--- src/rtl/ddr_access_arbiter.sv ---
// Two-port round-robin arbiter in front of a DDR3 command interface.
// The winner's command fields are latched and presented until the controller acks.
module ddr_access_arbiter #(
    parameter int ADDR_W  = 28,
    parameter int LEN_W   = 8,
    parameter int TIMEOUT = 4095
) (
    input  logic              i_ddr3_sclk,
    input  logic              i_rst_n,
    input  logic [1:0]        i_req,
    input  logic [1:0]        i_req_wr_rdn,
    input  logic [ADDR_W-1:0] i_req_addr0,
    input  logic [ADDR_W-1:0] i_req_addr1,
    input  logic [LEN_W-1:0]  i_req_len0,
    input  logic [LEN_W-1:0]  i_req_len1,
    output logic [1:0]        o_grant,
    output logic [1:0]        o_done,
    output logic [1:0]        o_err,
    output logic              o_ddr3_cmd_vld,
    output logic              o_ddr3_wr_rdn,
    output logic [ADDR_W-1:0] o_ddr3_addr,
    output logic [LEN_W-1:0]  o_ddr3_len,
    input  logic              i_ddr3_ack,
    input  logic              i_ddr3_op_done
);

    localparam int CNT_W = (TIMEOUT < 1) ? 1 : $clog2(TIMEOUT + 1);
    // The last WAIT_DONE cycle that may still see op_done before the error fires.
    localparam logic [CNT_W-1:0] CNT_LAST = CNT_W'(TIMEOUT - 1);

    typedef enum logic [1:0] {
        ST_IDLE = 2'd0,
        ST_CMD  = 2'd1,
        ST_WAIT = 2'd2
    } state_t;

    state_t             state_r;
    state_t             state_nxt_s;
    logic               last_r;
    logic               last_nxt_s;
    logic [CNT_W-1:0]   cnt_r;
    logic [CNT_W-1:0]   cnt_nxt_s;
    logic               sel_port_s;
    logic [1:0]         sel_onehot_s;
    logic [LEN_W-1:0]   sel_len_s;
    logic               len_ok_s;
    logic               start_s;
    logic               timeout_s;
    logic               load_s;
    logic [1:0]         grant_nxt_s;
    logic [1:0]         done_nxt_s;
    logic [1:0]         err_nxt_s;
    logic               cmd_vld_nxt_s;

    // Round-robin pick: on a tie the port not granted last wins.
    always_comb begin
        sel_port_s = 1'b0;
        if (i_req == 2'b11) begin
            sel_port_s = ~last_r;
        end else if (i_req[1]) begin
            sel_port_s = 1'b1;
        end else begin
            sel_port_s = 1'b0;
        end
    end

    assign sel_onehot_s = sel_port_s ? 2'b10 : 2'b01;
    assign sel_len_s    = sel_port_s ? i_req_len1 : i_req_len0;
    assign len_ok_s     = (sel_len_s != {LEN_W{1'b0}});
    // Arbitration is held off while a done/err pulse is out, giving one idle bubble.
    assign start_s      = (state_r == ST_IDLE) && (i_req != 2'b00)
                          && (o_done == 2'b00) && (o_err == 2'b00);
    assign timeout_s    = (cnt_r == CNT_LAST);

    // State register.
    always_ff @(posedge i_ddr3_sclk) begin
        if (!i_rst_n) begin
            state_r <= ST_IDLE;
        end else begin
            state_r <= state_nxt_s;
        end
    end

    // Next-state decode.
    always_comb begin
        state_nxt_s = state_r;
        case (state_r)
            ST_IDLE: begin
                if (start_s && len_ok_s) begin
                    state_nxt_s = ST_CMD;
                end else begin
                    state_nxt_s = ST_IDLE;
                end
            end
            ST_CMD: begin
                if (i_ddr3_ack && i_ddr3_op_done) begin
                    state_nxt_s = ST_IDLE;
                end else if (i_ddr3_ack) begin
                    state_nxt_s = ST_WAIT;
                end else begin
                    state_nxt_s = ST_CMD;
                end
            end
            ST_WAIT: begin
                if (i_ddr3_op_done || timeout_s) begin
                    state_nxt_s = ST_IDLE;
                end else begin
                    state_nxt_s = ST_WAIT;
                end
            end
            default: state_nxt_s = ST_IDLE;
        endcase
    end

    // Next values of the registered outputs, pointer and timeout counter.
    always_comb begin
        grant_nxt_s   = o_grant;
        cmd_vld_nxt_s = o_ddr3_cmd_vld;
        done_nxt_s    = 2'b00;
        err_nxt_s     = 2'b00;
        last_nxt_s    = last_r;
        cnt_nxt_s     = cnt_r;
        load_s        = 1'b0;
        case (state_r)
            ST_IDLE: begin
                if (start_s && len_ok_s) begin
                    grant_nxt_s   = sel_onehot_s;
                    cmd_vld_nxt_s = 1'b1;
                    load_s        = 1'b1;
                end else if (start_s) begin
                    err_nxt_s  = sel_onehot_s;
                    last_nxt_s = sel_port_s;
                end else begin
                    grant_nxt_s = 2'b00;
                end
            end
            ST_CMD: begin
                if (i_ddr3_ack) begin
                    cmd_vld_nxt_s = 1'b0;
                    cnt_nxt_s     = {CNT_W{1'b0}};
                    if (i_ddr3_op_done) begin
                        grant_nxt_s = 2'b00;
                        done_nxt_s  = o_grant;
                        last_nxt_s  = o_grant[1];
                    end else begin
                        grant_nxt_s = o_grant;
                    end
                end else begin
                    cmd_vld_nxt_s = 1'b1;
                end
            end
            ST_WAIT: begin
                cnt_nxt_s = cnt_r + {{(CNT_W-1){1'b0}}, 1'b1};
                if (i_ddr3_op_done) begin
                    grant_nxt_s = 2'b00;
                    done_nxt_s  = o_grant;
                    last_nxt_s  = o_grant[1];
                end else if (timeout_s) begin
                    grant_nxt_s = 2'b00;
                    err_nxt_s   = o_grant;
                    last_nxt_s  = o_grant[1];
                end else begin
                    grant_nxt_s = o_grant;
                end
            end
            default: begin
                grant_nxt_s   = 2'b00;
                cmd_vld_nxt_s = 1'b0;
            end
        endcase
    end

    // Output, pointer, counter and command-field registers.
    always_ff @(posedge i_ddr3_sclk) begin
        if (!i_rst_n) begin
            o_grant        <= 2'b00;
            o_done         <= 2'b00;
            o_err          <= 2'b00;
            o_ddr3_cmd_vld <= 1'b0;
            o_ddr3_wr_rdn  <= 1'b0;
            o_ddr3_addr    <= {ADDR_W{1'b0}};
            o_ddr3_len     <= {LEN_W{1'b0}};
            cnt_r          <= {CNT_W{1'b0}};
            last_r         <= 1'b1;
        end else begin
            o_grant        <= grant_nxt_s;
            o_done         <= done_nxt_s;
            o_err          <= err_nxt_s;
            o_ddr3_cmd_vld <= cmd_vld_nxt_s;
            cnt_r          <= cnt_nxt_s;
            last_r         <= last_nxt_s;
            if (load_s) begin
                o_ddr3_wr_rdn <= sel_port_s ? i_req_wr_rdn[1] : i_req_wr_rdn[0];
                o_ddr3_addr   <= sel_port_s ? i_req_addr1 : i_req_addr0;
                o_ddr3_len    <= sel_len_s;
            end
        end
    end

endmodule

--- config.mk ---
export PLATFORM = ihp-sg13g2
export DESIGN_NAME = ddr_access_arbiter
export DESIGN_NICKNAME = d
export VERILOG_FILES = /design/src/rtl/ddr_access_arbiter.sv
export SDC_FILE = /design/constraint.sdc
export NUM_CORES = 1
export LEC_CHECK = 0
export CORE_MARGIN = 20
export CORE_UTILIZATION = 57
export CTS_CLUSTER_SIZE = 7
export DETAILED_ROUTE_END_ITERATION = 16
export DONT_BUFFER_PORTS = 1
export PLACE_DENSITY_LB_ADDON = 0.1
export SYNTH_ARGS = -nofsm -noshare
export SYNTH_HDL_FRONTEND = slang
export SYNTH_SLANG_ARGS = --single-unit
--- constraint.sdc ---
create_clock -name i_ddr3_sclk -period 2.35 [get_ports i_ddr3_sclk]
set_clock_uncertainty 0.1 [all_clocks]
set_input_delay 0.235 -clock i_ddr3_sclk [delete_from_list [all_inputs] [get_ports i_ddr3_sclk]]
set_output_delay 0.235 -clock i_ddr3_sclk [all_outputs]
set_load 0.005 [all_outputs]
--- ihp-sg13g2_excerpts/config.mk ---
# Some lines of ihp-sg13g2/config.mk
# The design's config.mk overrides what is set with ?=.
export DONT_USE_CELLS += \
sg13g2_lgcp_1 \
sg13g2_sighold \
sg13g2_slgcp_1 \
sg13g2_dfrbp_2
export IO_PLACER_V ?= Metal2
export IO_PLACER_H ?= Metal3
export MIN_ROUTING_LAYER    ?= Metal2
export MAX_ROUTING_LAYER    ?= Metal5
--- ihp-sg13g2_excerpts/tech.lef ---
# Some lines of ihp-sg13g2/lef/sg13g2_tech.lef
LAYER Metal1
  TYPE ROUTING ;
  DIRECTION HORIZONTAL ;
  PITCH 0.42 ;
  WIDTH 0.16 ;
END Metal1
LAYER Metal2
  TYPE ROUTING ;
  DIRECTION VERTICAL ;
  PITCH 0.48 ;
  WIDTH 0.20 ;
END Metal2
LAYER Metal3
  TYPE ROUTING ;
  DIRECTION HORIZONTAL ;
  PITCH 0.42 ;
  WIDTH 0.20 ;
END Metal3
LAYER Metal4
  TYPE ROUTING ;
  DIRECTION VERTICAL ;
  PITCH 0.48 ;
  WIDTH 0.20 ;
END Metal4
LAYER Metal5
  TYPE ROUTING ;
  DIRECTION HORIZONTAL ;
  PITCH 0.42 ;
  WIDTH 0.20 ;
END Metal5
# Some lines of ihp-sg13g2/lef/sg13g2_stdcell.lef
SITE CoreSite
  CLASS CORE ;
  SIZE 0.48 BY 3.78 ;
END CoreSite
--- ihp-sg13g2_excerpts/setRC.tcl ---
# Some lines of ihp-sg13g2/setRC.tcl
# Resistance in kohm and capacitance in pF, per um of wire. Final timing uses extracted values instead.
set_layer_rc -layer Metal2 -resistance 2.53519E-03 -capacitance 1.69121E-04
set_layer_rc -layer Metal3 -resistance 1.54329E-03 -capacitance 1.82832E-04
set_layer_rc -layer Metal4 -resistance 6.31424E-04 -capacitance 1.66454E-04
set_layer_rc -layer Metal5 -resistance 6.84051E-04 -capacitance 8.57431E-05
set_wire_rc -signal -resistance 2.07259E-03 -capacitance 1.73072E-04
set_wire_rc -clock -resistance 2.48603E-03 -capacitance 1.44812E-04
--- ihp-sg13g2_excerpts/cells.lib ---
/* An excerpt, not the whole library; the values are those that the flow read. Cells: for some kinds
   of gate, the type with the most instances after synthesis (run 1). Some cells of the worst setup
   path after synthesis (run 1) are included. Some of that path's arcs have their delay table, with
   only the index points near the path's slews and loads. Where several tables fit an arc's edges,
   the slowest sets its delay; tables that set no delay on this path are left out. Other cells,
   attributes and tables are omitted. */
/* ihp-sg13g2/lib/sg13g2_stdcell_typ_1p20V_25C.lib */
library (sg13g2_stdcell_typ_1p20V_25C) {
  delay_model : table_lookup;
  capacitive_load_unit (1,pf);
  leakage_power_unit : "1pW";
  time_unit : "1ns";
  voltage_unit : "1V";
  nom_temperature : 25;
  nom_voltage : 1.2;
  operating_conditions (sg13g2_stdcell_typ_1p20V_25C) {
    process : 1;
    temperature : 25;
    voltage : 1.2;
  }
  lu_table_template (TIMING_DELAY_7x7ds1) {
    variable_1 : input_net_transition;
    variable_2 : total_output_net_capacitance;
  }
  cell (sg13g2_a21oi_1) {
    area : 9.072;
    cell_leakage_power : 114.477;
    pin (Y) {
      direction : "output";
      function : "!((A1*A2)+B1)";
      timing () {
        related_pin : "A1";
        timing_sense : negative_unate;
        timing_type : combinational;
        cell_fall (TIMING_DELAY_7x7ds1) {
          index_1 ("0.0186, 0.0966");
          index_2 ("0.001, 0.0234, 0.039");
          values ( \
            "0.0394872, 0.134277, 0.198303", \
            "0.0686326, 0.176287, 0.240891" \
          );
        }
      }
    }
    pin (A1) {
      direction : "input";
      capacitance : 0.00301392;
    }
    pin (A2) {
      direction : "input";
      capacitance : 0.00304949;
    }
    pin (B1) {
      direction : "input";
      capacitance : 0.00287829;
    }
  }
  cell (sg13g2_and2_1) {
    area : 9.072;
    pin (X) {
      direction : "output";
      function : "(A*B)";
      timing () {
        related_pin : "B";
        timing_sense : positive_unate;
        timing_type : combinational;
        cell_fall (TIMING_DELAY_7x7ds1) {
          index_1 ("0.0186, 0.0966, 0.174");
          index_2 ("0.001, 0.0234, 0.039");
          values ( \
            "0.0614448, 0.117965, 0.153018", \
            "0.0973659, 0.155017, 0.190214", \
            "0.120862, 0.179861, 0.215178" \
          );
        }
      }
    }
    pin (A) {
      direction : "input";
      capacitance : 0.00254256;
    }
    pin (B) {
      direction : "input";
      capacitance : 0.00253612;
    }
  }
  cell (sg13g2_buf_2) {
    area : 9.072;
    pin (X) {
      direction : "output";
      function : "A";
      timing () {
        related_pin : "A";
        timing_sense : positive_unate;
        timing_type : combinational;
        cell_rise (TIMING_DELAY_7x7ds1) {
          index_1 ("0.0186, 0.0966, 0.174");
          index_2 ("0.001, 0.0468, 0.078");
          values ( \
            "0.0560683, 0.126202, 0.169967", \
            "0.0935084, 0.164723, 0.20844", \
            "0.117733, 0.190429, 0.234213" \
          );
        }
      }
    }
    pin (A) {
      direction : "input";
      capacitance : 0.00261926;
    }
  }
  cell (sg13g2_dfrbpq_1) {
    area : 48.9888;
    cell_leakage_power : 510.516;
    pin (Q) {
      direction : "output";
      function : "IQ";
    }
    pin (CLK) {
      direction : "input";
      capacitance : 0.00276968;
    }
    pin (D) {
      direction : "input";
      capacitance : 0.00141962;
    }
    pin (RESET_B) {
      direction : "input";
      capacitance : 0.00508666;
    }
    ff (IQ,IQN) {
      clear : "RESET_B'";
      clocked_on : "CLK";
      next_state : "D";
    }
  }
  cell (sg13g2_mux2_1) {
    area : 18.144;
    pin (X) {
      direction : "output";
      function : "(!S*A0)+(S*A1)";
      timing () {
        related_pin : "S";
        timing_sense : negative_unate;
        timing_type : combinational;
        when : "(A0 * !A1)";
        cell_rise (TIMING_DELAY_7x7ds1) {
          index_1 ("0.0186, 0.0966, 0.174");
          index_2 ("0.001, 0.0234, 0.039");
          values ( \
            "0.115562, 0.184804, 0.228487", \
            "0.148863, 0.218209, 0.261906", \
            "0.169573, 0.238893, 0.282511" \
          );
        }
      }
    }
    pin (A0) {
      direction : "input";
      capacitance : 0.00278055;
    }
    pin (A1) {
      direction : "input";
      capacitance : 0.00288461;
    }
    pin (S) {
      direction : "input";
      capacitance : 0.00505031;
    }
  }
  cell (sg13g2_nor3_1) {
    area : 9.072;
    cell_leakage_power : 95.0841;
    pin (Y) {
      direction : "output";
      function : "!(A+B+C)";
      timing () {
        related_pin : "B";
        timing_sense : negative_unate;
        timing_type : combinational;
        cell_rise (TIMING_DELAY_7x7ds1) {
          index_1 ("0.0186, 0.0966");
          index_2 ("0.001, 0.0234, 0.039");
          values ( \
            "0.0713288, 0.270165, 0.406929", \
            "0.0964829, 0.298894, 0.436026" \
          );
        }
      }
    }
    pin (A) {
      direction : "input";
      capacitance : 0.00301098;
    }
    pin (B) {
      direction : "input";
      capacitance : 0.00302226;
    }
    pin (C) {
      direction : "input";
      capacitance : 0.00289876;
    }
  }
}
### Word-level counts from Yosys, hierarchy flattened

Cells that the tools add are included.
Widths: inputs -> output; s select.

| operators by class | value |
|---|---|
| shifts and indexed selects | 0 |
| $mul | 0 |
| $lt $le $gt $ge | 0 |
| div/mod/pow operators | 0 |
| add/subtract/negate cells | 1 |
| reduce and logical (&&, ||, !) cells | 17 |
| muxes and demuxes | 40 |
| bitwise logic cells | 2 |
| eq/ne operators | 11 |

Operators by type and width:

| cell | count |
|---|---|
| $mux 2 | 16 |
| $mux 28 | 1 |
| $pmux 12 s2 | 1 |
| $mux 1 | 14 |
| $add 12x1->12 const B | 1 |
| $eq 12x12->1 const B | 1 |
| $mux 12 | 1 |
| $pmux 2 s3 | 2 |
| $mux 8 | 1 |
| $ne 2x2->1 const B | 4 |
| $pmux 2 s2 | 2 |
| $reduce_bool 8->1 | 1 |
| $logic_not 2->1 | 3 |
| $pmux 1 s3 | 2 |
| $reduce_and 6->1 | 1 |
| $logic_and 1x1->1 | 5 |
| $eq 2x2->1 const B | 2 |
| $reduce_and 2->1 | 2 |
| $reduce_and 4->1 | 1 |
| $reduce_bool 2->1 | 2 |
| $ne 3x2->1 const B | 1 |
| $ne 3x3->1 const B | 1 |
| $reduce_bool 3->1 | 1 |
| $eq 2x1->1 const B | 1 |
| other kinds (3) | 4 |

| storage, ports and cells | value |
|---|---|
| output and inout port bits | 44 |
| bits in read-only memories | 0 |
| input bits | 80 |
| memories | 0 |
| register bits | 59 |
| latch bits | 0 |
| bits in writable memories | 0 |

### Depth between registers and ports, before layout

Gate-level depths: netlist (run 1).

| depth | value |
|---|---|
| word-level depth | 7 |
| gate-level depth with buffers | 8 |
| mapped depth without buffers | 5 |

### Worst setup path after synthesis (run 1)

No wires, ideal clock.

| path | value |
|---|---|
| path type | input-to-reg |
| start | in i_req[0] |
| end | reg o_ddr3_addr[0] |
| setup slack | 1.125 ns |
| arrival | 0.996 ns |
| cell stages on the path | 8 |
| cells stage by stage | nand2_1 > and2_1 > buf_2 > mux2_1 > buf_2 > buf_2 > a21oi_1 > nor3_1 |

| on the way | value |
|---|---|
| cells in the longest elaborated chain, start to end | 7 |
| elaborated cells on any way between the ends | 12 |
| those cells by class | eq/ne: 1; mux: 5; reduce/logical: 6 |

RTL lines:

| item | line | source |
|---|---|---|
| from (decl) | 10 | `input logic [1:0] i_req,` |
| $eq 2x2->1 or $reduce_bool 2->1 (tied branches) | 58, 71 |  |
| $mux 1 or $logic_and 1x1->1 (tied branches) | 58, 71 |  |
| $mux 8 or $logic_and 1x1->1 (tied branches) | 68, 72 |  |
| $reduce_bool 8->1 or $logic_and 1x1->1 (tied branches) | 69, 72 |  |
| $logic_and 1x1->1 | 126 | `if (start_s && len_ok_s) begin` |
| $mux 1 | 126 |  |
| $mux 1 | 124 | `case (state_r)` |
| to (signal assigned) | 181 | `o_ddr3_addr <= {ADDR_W{1'b0}};` |
| to (signal assigned) | 194 | `o_ddr3_addr <= sel_port_s ? i_req_addr1 : i_req_addr0;` |
| to (decl) | 21 | `output logic [ADDR_W-1:0] o_ddr3_addr,` |

Parallel ways exist; a longest one is shown, timed or not.
A chain may end at the register's enable or synchronous reset.

### Worst setup path after layout (run 1)

| path | value |
|---|---|
| start | reg last_r |
| end | reg o_ddr3_len[7] |

| on the way | value |
|---|---|
| cells in the longest elaborated chain, start to end | 7 |

RTL lines:

| item | line | source |
|---|---|---|
| from (decl) | 39 | `logic last_r;` |
| from (signal assigned) | 191 | `last_r <= last_nxt_s;` |
| $not 1->1 * | 59 | `sel_port_s = ~last_r;` |
| $mux 1 * | 58 | `if (i_req == 2'b11) begin` |
| $mux 8 * | 68 | `assign sel_len_s = sel_port_s ? i_req_len1 : i_req_len0;` |
| $reduce_bool 8->1 | 69 | `assign len_ok_s = (sel_len_s != {LEN_W{1'b0}});` |
| $logic_and 1x1->1 | 126 |  |
| $mux 1 | 126 |  |
| $mux 1 | 124 |  |
| to (signal assigned) | 182 | `o_ddr3_len <= {LEN_W{1'b0}};` |
| to (signal assigned) | 195 | `o_ddr3_len <= sel_len_s;` |
| to (decl) | 22 | `output logic [LEN_W-1:0] o_ddr3_len,` |

Every way passes the cells marked *; elsewhere a longest branch is shown, timed or not.

### The excerpt's cells in the synthesized netlist (run 1)

Cells by type:

| cell type | count | area (µm²) |
|---|---|---|
| nor3_1 | 80 | 725.8 |
| dfrbpq_1 | 59 | 2890.3 |
| a21oi_1 | 53 | 480.8 |
| mux2_1 | 41 | 743.9 |
| buf_2 | 15 | 136.1 |
| and2_1 | 4 | 36.3 |
| types not in the excerpt (20) | 110 | 977.9 |
| all cells | 362 | 5991.1 |

### Slew, load and delay along the worst setup path after synthesis (run 1)

No wires, ideal clock.

| launch | value |
|---|---|
| path type | input-to-reg |
| arrival at the input port | 0.2350 ns |

Arcs:

| cell type | timing arc | transitions | slew at the input (ns) | load (pF) | arc delay (ns) |
|---|---|---|---|---|---|
| nand2_1 | B to Y | rise to fall | 0.0000 | 0.0054 | 0.0469 |
| and2_1 | B to X | fall to fall | 0.0453 | 0.0026 | 0.0777 |
| buf_2 | A to X | fall to fall | 0.0206 | 0.0251 | 0.0943 |
| mux2_1 | S to X | fall to rise | 0.0506 | 0.0072 | 0.1486 |
| buf_2 | A to X | rise to rise | 0.0478 | 0.0295 | 0.1140 |
| buf_2 | A to X | rise to rise | 0.0711 | 0.0299 | 0.1259 |
| a21oi_1 | A1 to Y | rise to fall | 0.0722 | 0.0030 | 0.0689 |
| nor3_1 | B to Y | fall to rise | 0.0477 | 0.0014 | 0.0844 |

| at the end point | value |
|---|---|
| arrival | 0.9958 ns |
| required time | 2.1204 ns |
| setup slack | 1.1247 ns |

==> impl_metrics.toml, run 1 <==
[outcome]
status = "finished, violations left"
violations = "fanout limit"

[synth]
ys_seq_elements = 59
avgSynthCellArea_um2 = 16.55
synth_most_common_cell = "nor3_1"
netlist_top_cells_area = "dfrbpq_1, mux2_1, nor3_1"
syn-cell-area_um2 = 5991
synthCells = 362
synth-seq-area-share_pct = 48.24
yosysTopAreaCellShare_pct = 48.24
yosys_warnings = 1
synth_common_cells = "nor3_1, dfrbpq_1, a21oi_1"
synthFlopType = "dfrbpq_1"
synth_area_leader_cell = "dfrbpq_1"
ys_types = 26

[drt]
vias_per_cell = 6.226
detail-route-antenna-nets = 0
wl_per_cell_um = 27.76
drtPass1Iterations = 4
drcViolationCount = 0
vias = 2833
initialDrtViolationCount = 145
routed_wl_mm = 12.63

[critical_path]
cp-start-kind = "register"
cp_slowest_cell = "buf_1"
r2r-start = "last_r"
critPathKind = "reg -> reg"
required_ns = 2.46
path_cells = "nand2_1, and2_1, buf_1, buf_1, buf_1, buf_1, mux2_1, nor3_1, nor3_1"
critPathMaxStageDelay_ns = 0.25
cp_common_cell = "buf_1"
crit_path_max_fanout = 8
crit_buf_inv = 4
startpoint = "last_r"
worstPathArrival_ns = 1.90
endpoint_kind = "register"
cp_top_family = "buffers and inverters"

[place]
dp.final_hpwl_mm = 10.18
place.gp.congestion = 0.5679
place_area_um2 = 6443
place_ws_ns = 0.5027
portBuffers = 0
post-place-cells = 428

[layout]
layout.nets = 532
fin_cells = 455
fin_area_um2 = 6926
drive_gt1_share_pct = 3.956
diodes = 0
final_core_util_pct = 68.92
n_fill_cell = 498
syn2layout_area_growth_pct = 15.60
final-seq-area_um2 = 2890
multi_input_area_um2 = 2801

[floorplan]
die_y_um = 142.5
num_rows = 26
taps = 0
start_util_pct = 59.62
dieArea_um2 = 20310
die_x_um = 142.5
ios = 124
core_area_um2 = 10050

[sta]
finalCriticalPeriod_ns = 1.797
fin_crit_sh_pct = 76.47
rsz0062_at_grt = "false"
setup_viol = 0
final_hold_viol_count = 0
fin_tns_setup_ns = 0
hold_ws_ns = 0.01329
relSlewSlack_pct = 83.08
drv_slew = 0
max_freq_mhz = 556.5
drv_fanout = 1
worstMarginPinSlew_ns = 0.4244
fin_ws_ns = 0.5530

[clock_tree]
postCtsSetupBuffers = 0
clk_pin_slew_ns = 0.03
cts_resized = 0
cts_made_buffers = 17
cts_tree = "done"
root_buffer = "buf_4"
htreeDepth = 4
cts_sinks = 59
insertion_delay_ns = 0.33
cts_hold_buf = 3
cts.path.max_buffers = 2

[pwr]
p_leak_nw = 228.0
switching_share_pct = 18.29
internal_power_mw = 2.094
switchingPower_uw = 468.8
powerDensity_nw_per_um2 = 370.1
power_frac_clock_pct = 31.6
p_seq_share_pct = 58.7
ir_drop_uv = 3068
power_frac_comb_pct = 9.6
power.total_mw = 2.563

[grt]
antenna_found_initial = 0
globalRouteTotalUtil_pct = 8.687
grt_pass1_vias = 2846
gr-total-overflow = 0
grt_max_degree = 17
grt_pass1_wl_mm = 19.40

[worst_hold_path]
hold_class = "in -> reg"
min_from = "i_ddr3_ack"

[run]
cap_violations = 0
==> final timing paths <==
path | cells past startpoint | slack (ns) | end
worst max-delay path | 9 | 0.55 | o_ddr3_len[7]
worst min-delay path | 2 | 0.01 | state_r[1]
worst max register to register | 9 | 0.55 | o_ddr3_len[7]
worst min register to register | 2 | 0.21 | o_ddr3_addr[3]
==> cells in the final DEF, fill, tap and decap left out, drive strengths merged <==
master	count
nor3	81
dfrbpq	59
tiehi	59
buf	59
a21oi	53
mux2	41
nor2	16
nand2	15
o21ai	12
inv	11
nand3	9
nand2b	7
nor4	5
and2	4
nand3b	4
nand4	3
dlygate4sd3	3
and3	2
or4	2
a221oi	2
and4	2
xnor2	2
a22oi	2
or2	1
nor2b	1
==> power by group through the flow <==
stage / clock network (mW) / logic [mW] / registers [mW]
after detailed placement: 0 / 0.237 / 1.52
after CTS: 0.826 / 0.244 / 1.51
after global routing: 0.867 / 0.275 / 1.51
final: 0.811 / 0.247 / 1.51
after floorplan: 0 / 0.204 / 1.50
after global placement: 0 / 0.232 / 1.52
==> layout make-up <==
cell class | count | area share (%)
sequential | 59 | 41.73
multi-input combinational | 264 | 40.45
tie | 59 | 6.183
clock buffer | 17 | 5.659
timing repair buffer | 45 | 5.109
inverter | 6 | 0.4716
clock inverter | 5 | 0.3930
==> cell families (layout without fill, tap and decap cells) <==
family | count (synthesis) | after routing | share of synthesized area [%]
buf+inv | 38 | 73 | 4.876
other cells | 1 | 59 | 0.1211
xor+xnor | 2 | 2 | 0.4846
simple gates | 152 | 152 | 23.17
compound gates | 69 | 69 | 10.69
mux | 41 | 41 | 12.42
flops | 59 | 59 | 48.24
==> state kept, by name (all words and copies together) (netlist names) <==
signal	cells
o_err	2
o_ddr3_addr	28
o_ddr3_len	8
o_ddr3_cmd_vld	1
cnt_r	12
o_ddr3_wr_rdn	1
state_r	2
last_r	1
o_done	2
o_grant	2
==> per-layer routing <==
metal / wire, um / track usage (%)
Metal3: 5542 / 13.60
Metal2: 6781 / 22.18
Metal5: 41 / 0
Metal4: 263 / 0
Power figures use the tool's default switching activity.
==> run 2: changes to the inputs <==
Settings changed: ABC_AREA from default to 1.
Clock period 2.35 ns to 1.6 ns, I/O delays scaled along.
==> run 2 against run 1 <==
The run still ends with fanout limit unresolved. Worst hold slack improved by 0.015 ns. Synthesized cell count increased by 9.7%. Combinational power increased by 110%. First-iteration DRC count increased by 10%. Largest cell class unchanged. Power increased by 52%. Count of clock-buffer cells in the layout unchanged. Sequential cell count unchanged. Sequential share of layout area decreased by 6.6 points. Largest power group unchanged. Critical endpoint is now o_ddr3_addr[14].
==> impl_metrics.toml, run 2 <==
[pwr]
power_frac_comb_pct = 13.6
p_seq_share_pct = 56.0
powerDensity_nw_per_um2 = 473.8
switchingPower_uw = 740.9
power.total_mw = 3.893
ir_drop_uv = 13640
p_leak_nw = 187.9
switching_share_pct = 19.03
power_frac_clock_pct = 30.4
internal_power_mw = 3.152

[sta]
finalCriticalPeriod_ns = 1.528
fin_crit_sh_pct = 95.52
worstMarginPinSlew_ns = 0.3015
final_hold_viol_count = 0
drv_slew = 0
setup_viol = 0
relSlewSlack_pct = 87.98
max_freq_mhz = 654.3
drv_fanout = 1
rsz0062_at_grt = "true"

[clock_tree]
htreeDepth = 4
cts_sinks = 59
cts.path.max_buffers = 2
root_buffer = "buf_4"
insertion_delay_ns = 0.32
cts_tree = "done"
cts_made_buffers = 17
clk_pin_slew_ns = 0.03

[layout]
final_core_util_pct = 80.64
largest-register = "o_ddr3_addr"
final_cell_mix = "nand2_1, dlygate4sd3_1, dfrbpq_1, tiehi, nand3_1"
top_regs = "o_ddr3_addr (28), cnt_r (12), o_ddr3_len (8)"
n_fill_cell = 398
fin_cells = 563
layout.nets = 640
largest_reg_flops = 28
drive_gt1_share_pct = 12.97
diodes = 0
syn2layout_area_growth_pct = 33.21

[worst_hold_path]
holdPathStages = 5
min_from = "i_req_len0[7]"
hold_class = "in -> reg"
min_to = "o_ddr3_len[7]"

[place]
dp.final_hpwl_mm = 10.52
place.gp.congestion = 0.5802
post-place-cells = 468
portBuffers = 0

[critical_path]
worstPathArrival_ns = 1.62
cp_slowest_cell = "buf_1"
cp-start-kind = "register"
r2r-start = "last_r"
endpoint_kind = "register"
critPathMaxStageDelay_ns = 0.19
path_cells = "nand2_2, nand2_2, buf_8, nand2b_1, nand2_1, nand2_1, nor2_2, nand2_2, buf_1, buf_1, nand3_1, a21oi_1"
reg2reg_depth = 12
required_ns = 1.69
r2r_slack_ns = 0.07
cp_common_cell = "nand2_2"
crit_path_max_fanout = 8
r2r-end = "o_ddr3_addr[14]"
critPathKind = "reg -> reg"

[synth]
syn-cell-area_um2 = 6169
synth_common_cells = "nand2_1, dfrbpq_1, nand3_1"
synth_most_common_cell = "nand2_1"
ys_types = 27
synth_area_leader_cell = "dfrbpq_1"
synth-seq-area-share_pct = 46.85
synthCells = 397
yosys_warnings = 1
yosysTopAreaCellShare_pct = 46.85
ys_seq_elements = 59
synthFlopType = "dfrbpq_1"
netlist_top_cells_area = "dfrbpq_1, mux2_1, nand2_1"
avgSynthCellArea_um2 = 15.54

[floorplan]
dieArea_um2 = 20740
die_x_um = 144.0
core_area_um2 = 10190
die_y_um = 144.0
start_util_pct = 60.54
num_rows = 26
ios = 124
taps = 0

[outcome]
status = "finished, violations left"
violations = "fanout limit"

[drt]
routed_wl_mm = 15.71
drcViolationCount = 0
vias_per_cell = 5.806
wl_per_cell_um = 27.91
drtPass1Iterations = 4
detail-route-antenna-nets = 0
initialDrtViolationCount = 160
vias = 3269

[grt]
globalRouteTotalUtil_pct = 10.31
gr-total-overflow = 0
grt_pass1_wl_mm = 23.72
grt_pass1_vias = 3232
grt_max_degree = 17
antenna_found_initial = 0

[run]
cap_violations = 0
run 2: cell types whose count changed after synthesis, sizes merged, moves of 4 or more:
cell and delta:
nand3 +33, nor3 -74, buf -9, nor2 +18
a221oi +4, inv +23, nand2 +75, a21oi -9
mux2 -12
run 2: worst max-delay path: cells and delay by family (launching register included):
family,cells,cell delay [ns]
DFF,1,0.18
AOI/OAI and AO/OA,1,0.11
and+or+nand+nor,8,0.55
buffers and inverters,3,0.46
run 2: stage by stage:
stage	hold WS, ns	worst slack, ns	instance area (um^2)	TNS, ns
2_1_floorplan	0.1607	0.3005	6590	0
3_3_place_gp	0.1588	0.05300	6615	0
3_5_place_dp	0.1627	-0.01181	6615	-0.02936
4_1_cts	0.003437	0.04189	8130	0
5_1_grt	0.01585	-0.02477	8217	-0.09410
6_report	0.02873	0.07160	8217	0
run 2: worst max-delay path by stage:
stage | start | endpoint | slack (ns) | cells past startpoint
floorplan | last_r | o_ddr3_addr[0] | 0.30 | 13
global placement | last_r | o_ddr3_addr[25] | 0.05 | 9
detailed placement | last_r | o_ddr3_addr[24] | -0.01 | 9
CTS | last_r | o_ddr3_len[1] | 0.04 | 14
global route | last_r | o_ddr3_len[1] | -0.02 | 13
finish | last_r | o_ddr3_addr[14] | 0.07 | 12
run 2: layout make-up:
cell class	instances	area [um^2]	area share (%)
sequential	59	2890	35.17
multi-input combinational	285	2852	34.71
timing repair buffer	109	1470	17.88
tie	59	428.2	5.211
clock buffer	17	391.9	4.769
inverter	29	157.9	1.921
clock inverter	5	27.22	0.3312
run 2: power groups by stage:
stage	Sequential, mW	Clock (mW)	Combinational, mW
6_report	2.18	1.18	0.528
5_1_grt	2.19	1.26	0.575
4_1_cts	2.18	1.21	0.489
3_5_place_dp	2.20	0	0.375
3_3_place_gp	2.20	0	0.363
2_1_floorplan	2.17	0	0.326
run 2: repair_timing:
action,4_1_cts,5_1_grt
pin swaps,0,1
hold endpoints to repair,48,0
setup buffers,0,5
resized for setup,1,12
hold buffers,67,0
cloned,0,0
endpoints found under the setup margin,8,39
run 2: kinds of logic (layout without fill, tap and decap cells):
logic type | count (synthesis) | in the layout | synth area share [%]
buffers and inverters | 52 | 160 | 6.882
AND/OR/NAND/NOR | 195 | 195 | 27.18
flip-flops | 59 | 59 | 46.85
multiplexers | 29 | 29 | 8.530
other | 1 | 59 | 0.1176
AO/OA/AOI/OAI | 61 | 61 | 10.44
run 2: layer usage:
layer	wire (um)	vias up	global-route usage (%)
Metal1	-	1643	-
Metal2	8608	1475	28.84
Metal3	6001	148	13.73
Metal4	1079	3	0.6824
Metal5	21	-	0
==> run 3: changes to the inputs <==
Settings changed: MAX_ROUTING_LAYER from default to Metal4.
==> run 3 against run 2 <==
The run still ends with fanout limit unresolved. Critical path depth did not move. Power rose by 0.14%. Sequential power barely moved. Global-route usage rose by 4.0 points. Cell area did not move. Largest power group unchanged.
==> impl_metrics.toml, run 3 (synthesis gave the netlist of run 2 again) <==
[clock_tree]
cts_made_buffers = 17
htreeDepth = 4
clk_pin_slew_ns = 0.03
root_buffer = "buf_4"
cts_tree = "done"
insertion_delay_ns = 0.32
cts.path.max_buffers = 2
cts_sinks = 59

[critical_path]
cp-start-kind = "register"
r2r-start = "last_r"
r2r_slack_ns = 0.08
required_ns = 1.69
endpoint_kind = "register"
crit_path_max_fanout = 8
critPathKind = "reg -> reg"
startpoint = "last_r"
r2r-end = "o_ddr3_addr[14]"
reg2reg_depth = 12
worstPathArrival_ns = 1.61

[sta]
setup_viol = 0
relSlewSlack_pct = 88.06
final_hold_viol_count = 0
worstMarginPinSlew_ns = 0.2994
fin_crit_sh_pct = 95.28
hold_ws_ns = 0.02770
finalCriticalPeriod_ns = 1.524
rsz0062_at_grt = "true"
drv_slew = 0
drv_fanout = 1
max_freq_mhz = 656.0

[layout]
syn2layout_area_growth_pct = 33.21
final_cell_mix = "nand2_1, dlygate4sd3_1, dfrbpq_1, tiehi, nand3_1"
top_regs = "o_ddr3_addr (28), cnt_r (12), o_ddr3_len (8)"
final-seq-area_um2 = 2890
layout.nets = 640
diodes = 0
fin_area_um2 = 8217
largest-register = "o_ddr3_addr"
multi_input_area_um2 = 2852
drive_gt1_share_pct = 12.97
n_fill_cell = 398
largest_reg_flops = 28

[run]
cap_violations = 0

[grt]
gr-total-overflow = 0
grt_pass1_wl_mm = 23.88
antenna_found_initial = 0
use_metal2_pct = 28.88
grtUsagemetal4_pct = 0.6824
grt_pass1_vias = 3233
global_route.peak_usage_layer = "Metal2"
grt_max_degree = 17
globalRouteTotalUtil_pct = 14.36
metal3_usage_pct = 13.71

[drt]
wl_per_cell_um = 27.93
drtPass1Iterations = 4
initialDrtViolationCount = 184
vias = 3293
detail-route-antenna-nets = 0
drcViolationCount = 0
routed_wl_mm = 15.73
vias_per_cell = 5.849

[floorplan]
dieArea_um2 = 20740
start_util_pct = 60.54
num_rows = 26
ios = 124
taps = 0
core_area_um2 = 10190
die_y_um = 144.0
die_x_um = 144.0

[worst_hold_path]
min_from = "i_req_len0[7]"
hold_class = "in -> reg"
holdPathStages = 5
min_to = "o_ddr3_len[7]"

[place]
dp.final_hpwl_mm = 10.52
place.gp.congestion = 0.7256
place_area_um2 = 6615
portBuffers = 0

[pwr]
powerDensity_nw_per_um2 = 474.5
power.total_mw = 3.899
p_leak_nw = 187.9
ir_drop_uv = 13700

[outcome]
violations = "fanout limit"
status = "finished, violations left"
## run 3: cell counts in the layout (fill, tap and decap cells not counted)
Identical to the previous run, type by type.
## run 3: power by group
| part | internal, mW | switching [mW] |
|---|---|---|
| combinational | 0.271 | 0.259 |
| sequential | 2.12 | 0.0604 |
| clock | 0.760 | 0.427 |
| total | 3.15 | 0.746 |
## run 3: stage by stage
step           std cells  setup WS (ns)  utilization [%]  setup TNS, ns
2_1_floorplan        455         0.3005                -              0
3_3_place_gp         468        0.05300            64.92              0
3_5_place_dp         468       -0.01181            64.92       -0.02936
4_1_cts              557        0.04189            79.79              0
5_1_grt              563       -0.02387            80.64       -0.09122
6_report             563        0.07553            80.64              0
## run 3: worst max-delay path by stage
stage / endpoint / slack [ns] / cells past startpoint
floorplan: o_ddr3_addr[0] / 0.30 / 13
global placement: o_ddr3_addr[25] / 0.05 / 9
detailed placement: o_ddr3_addr[24] / -0.01 / 9
CTS: o_ddr3_len[1] / 0.04 / 14
global route: o_ddr3_len[1] / -0.02 / 13
finish: o_ddr3_addr[14] / 0.08 / 12
## run 3: timing repair
| action | 4_1_cts | 5_1_grt |
|---|---|---|
| hold buffers | 67 | 0 |
| endpoints found under the setup margin | 8 | 39 |
| endpoints found under the hold margin | 48 | 0 |
| pin swaps | 0 | 1 |
| resized for setup | 1 | 12 |
| setup buffers | 0 | 5 |
## run 3: cell type report
cell class,instances,area share [%]
Sequential cell,59,35.17
Multi-Input combinational cell,285,34.71
Timing Repair Buffer,109,17.88
Tie cell,59,5.211
Clock buffer,17,4.769
Inverter,29,1.921
Clock inverter,5,0.3312
## run 3: routing by layer
| metal | wire length (um) | vias up |
|---|---|---|
| Metal1 | - | 1644 |
| Metal2 | 8785 | 1508 |
| Metal3 | 6105 | 141 |
| Metal4 | 836 | 0 |
| Metal5 | 0 | - |
## run 3: critical path, stage by stage, from the launching register on
cell      delay (ns)
dfrbpq_1        0.18
nand2_2         0.04
nand2_2         0.08
buf_8           0.11
nand2b_1        0.04
nand2_1         0.08
nand2_1         0.06
nor2_2          0.05
nand2_2         0.06
buf_1           0.16
buf_1           0.19
nand3_1         0.13
a21oi_1         0.11
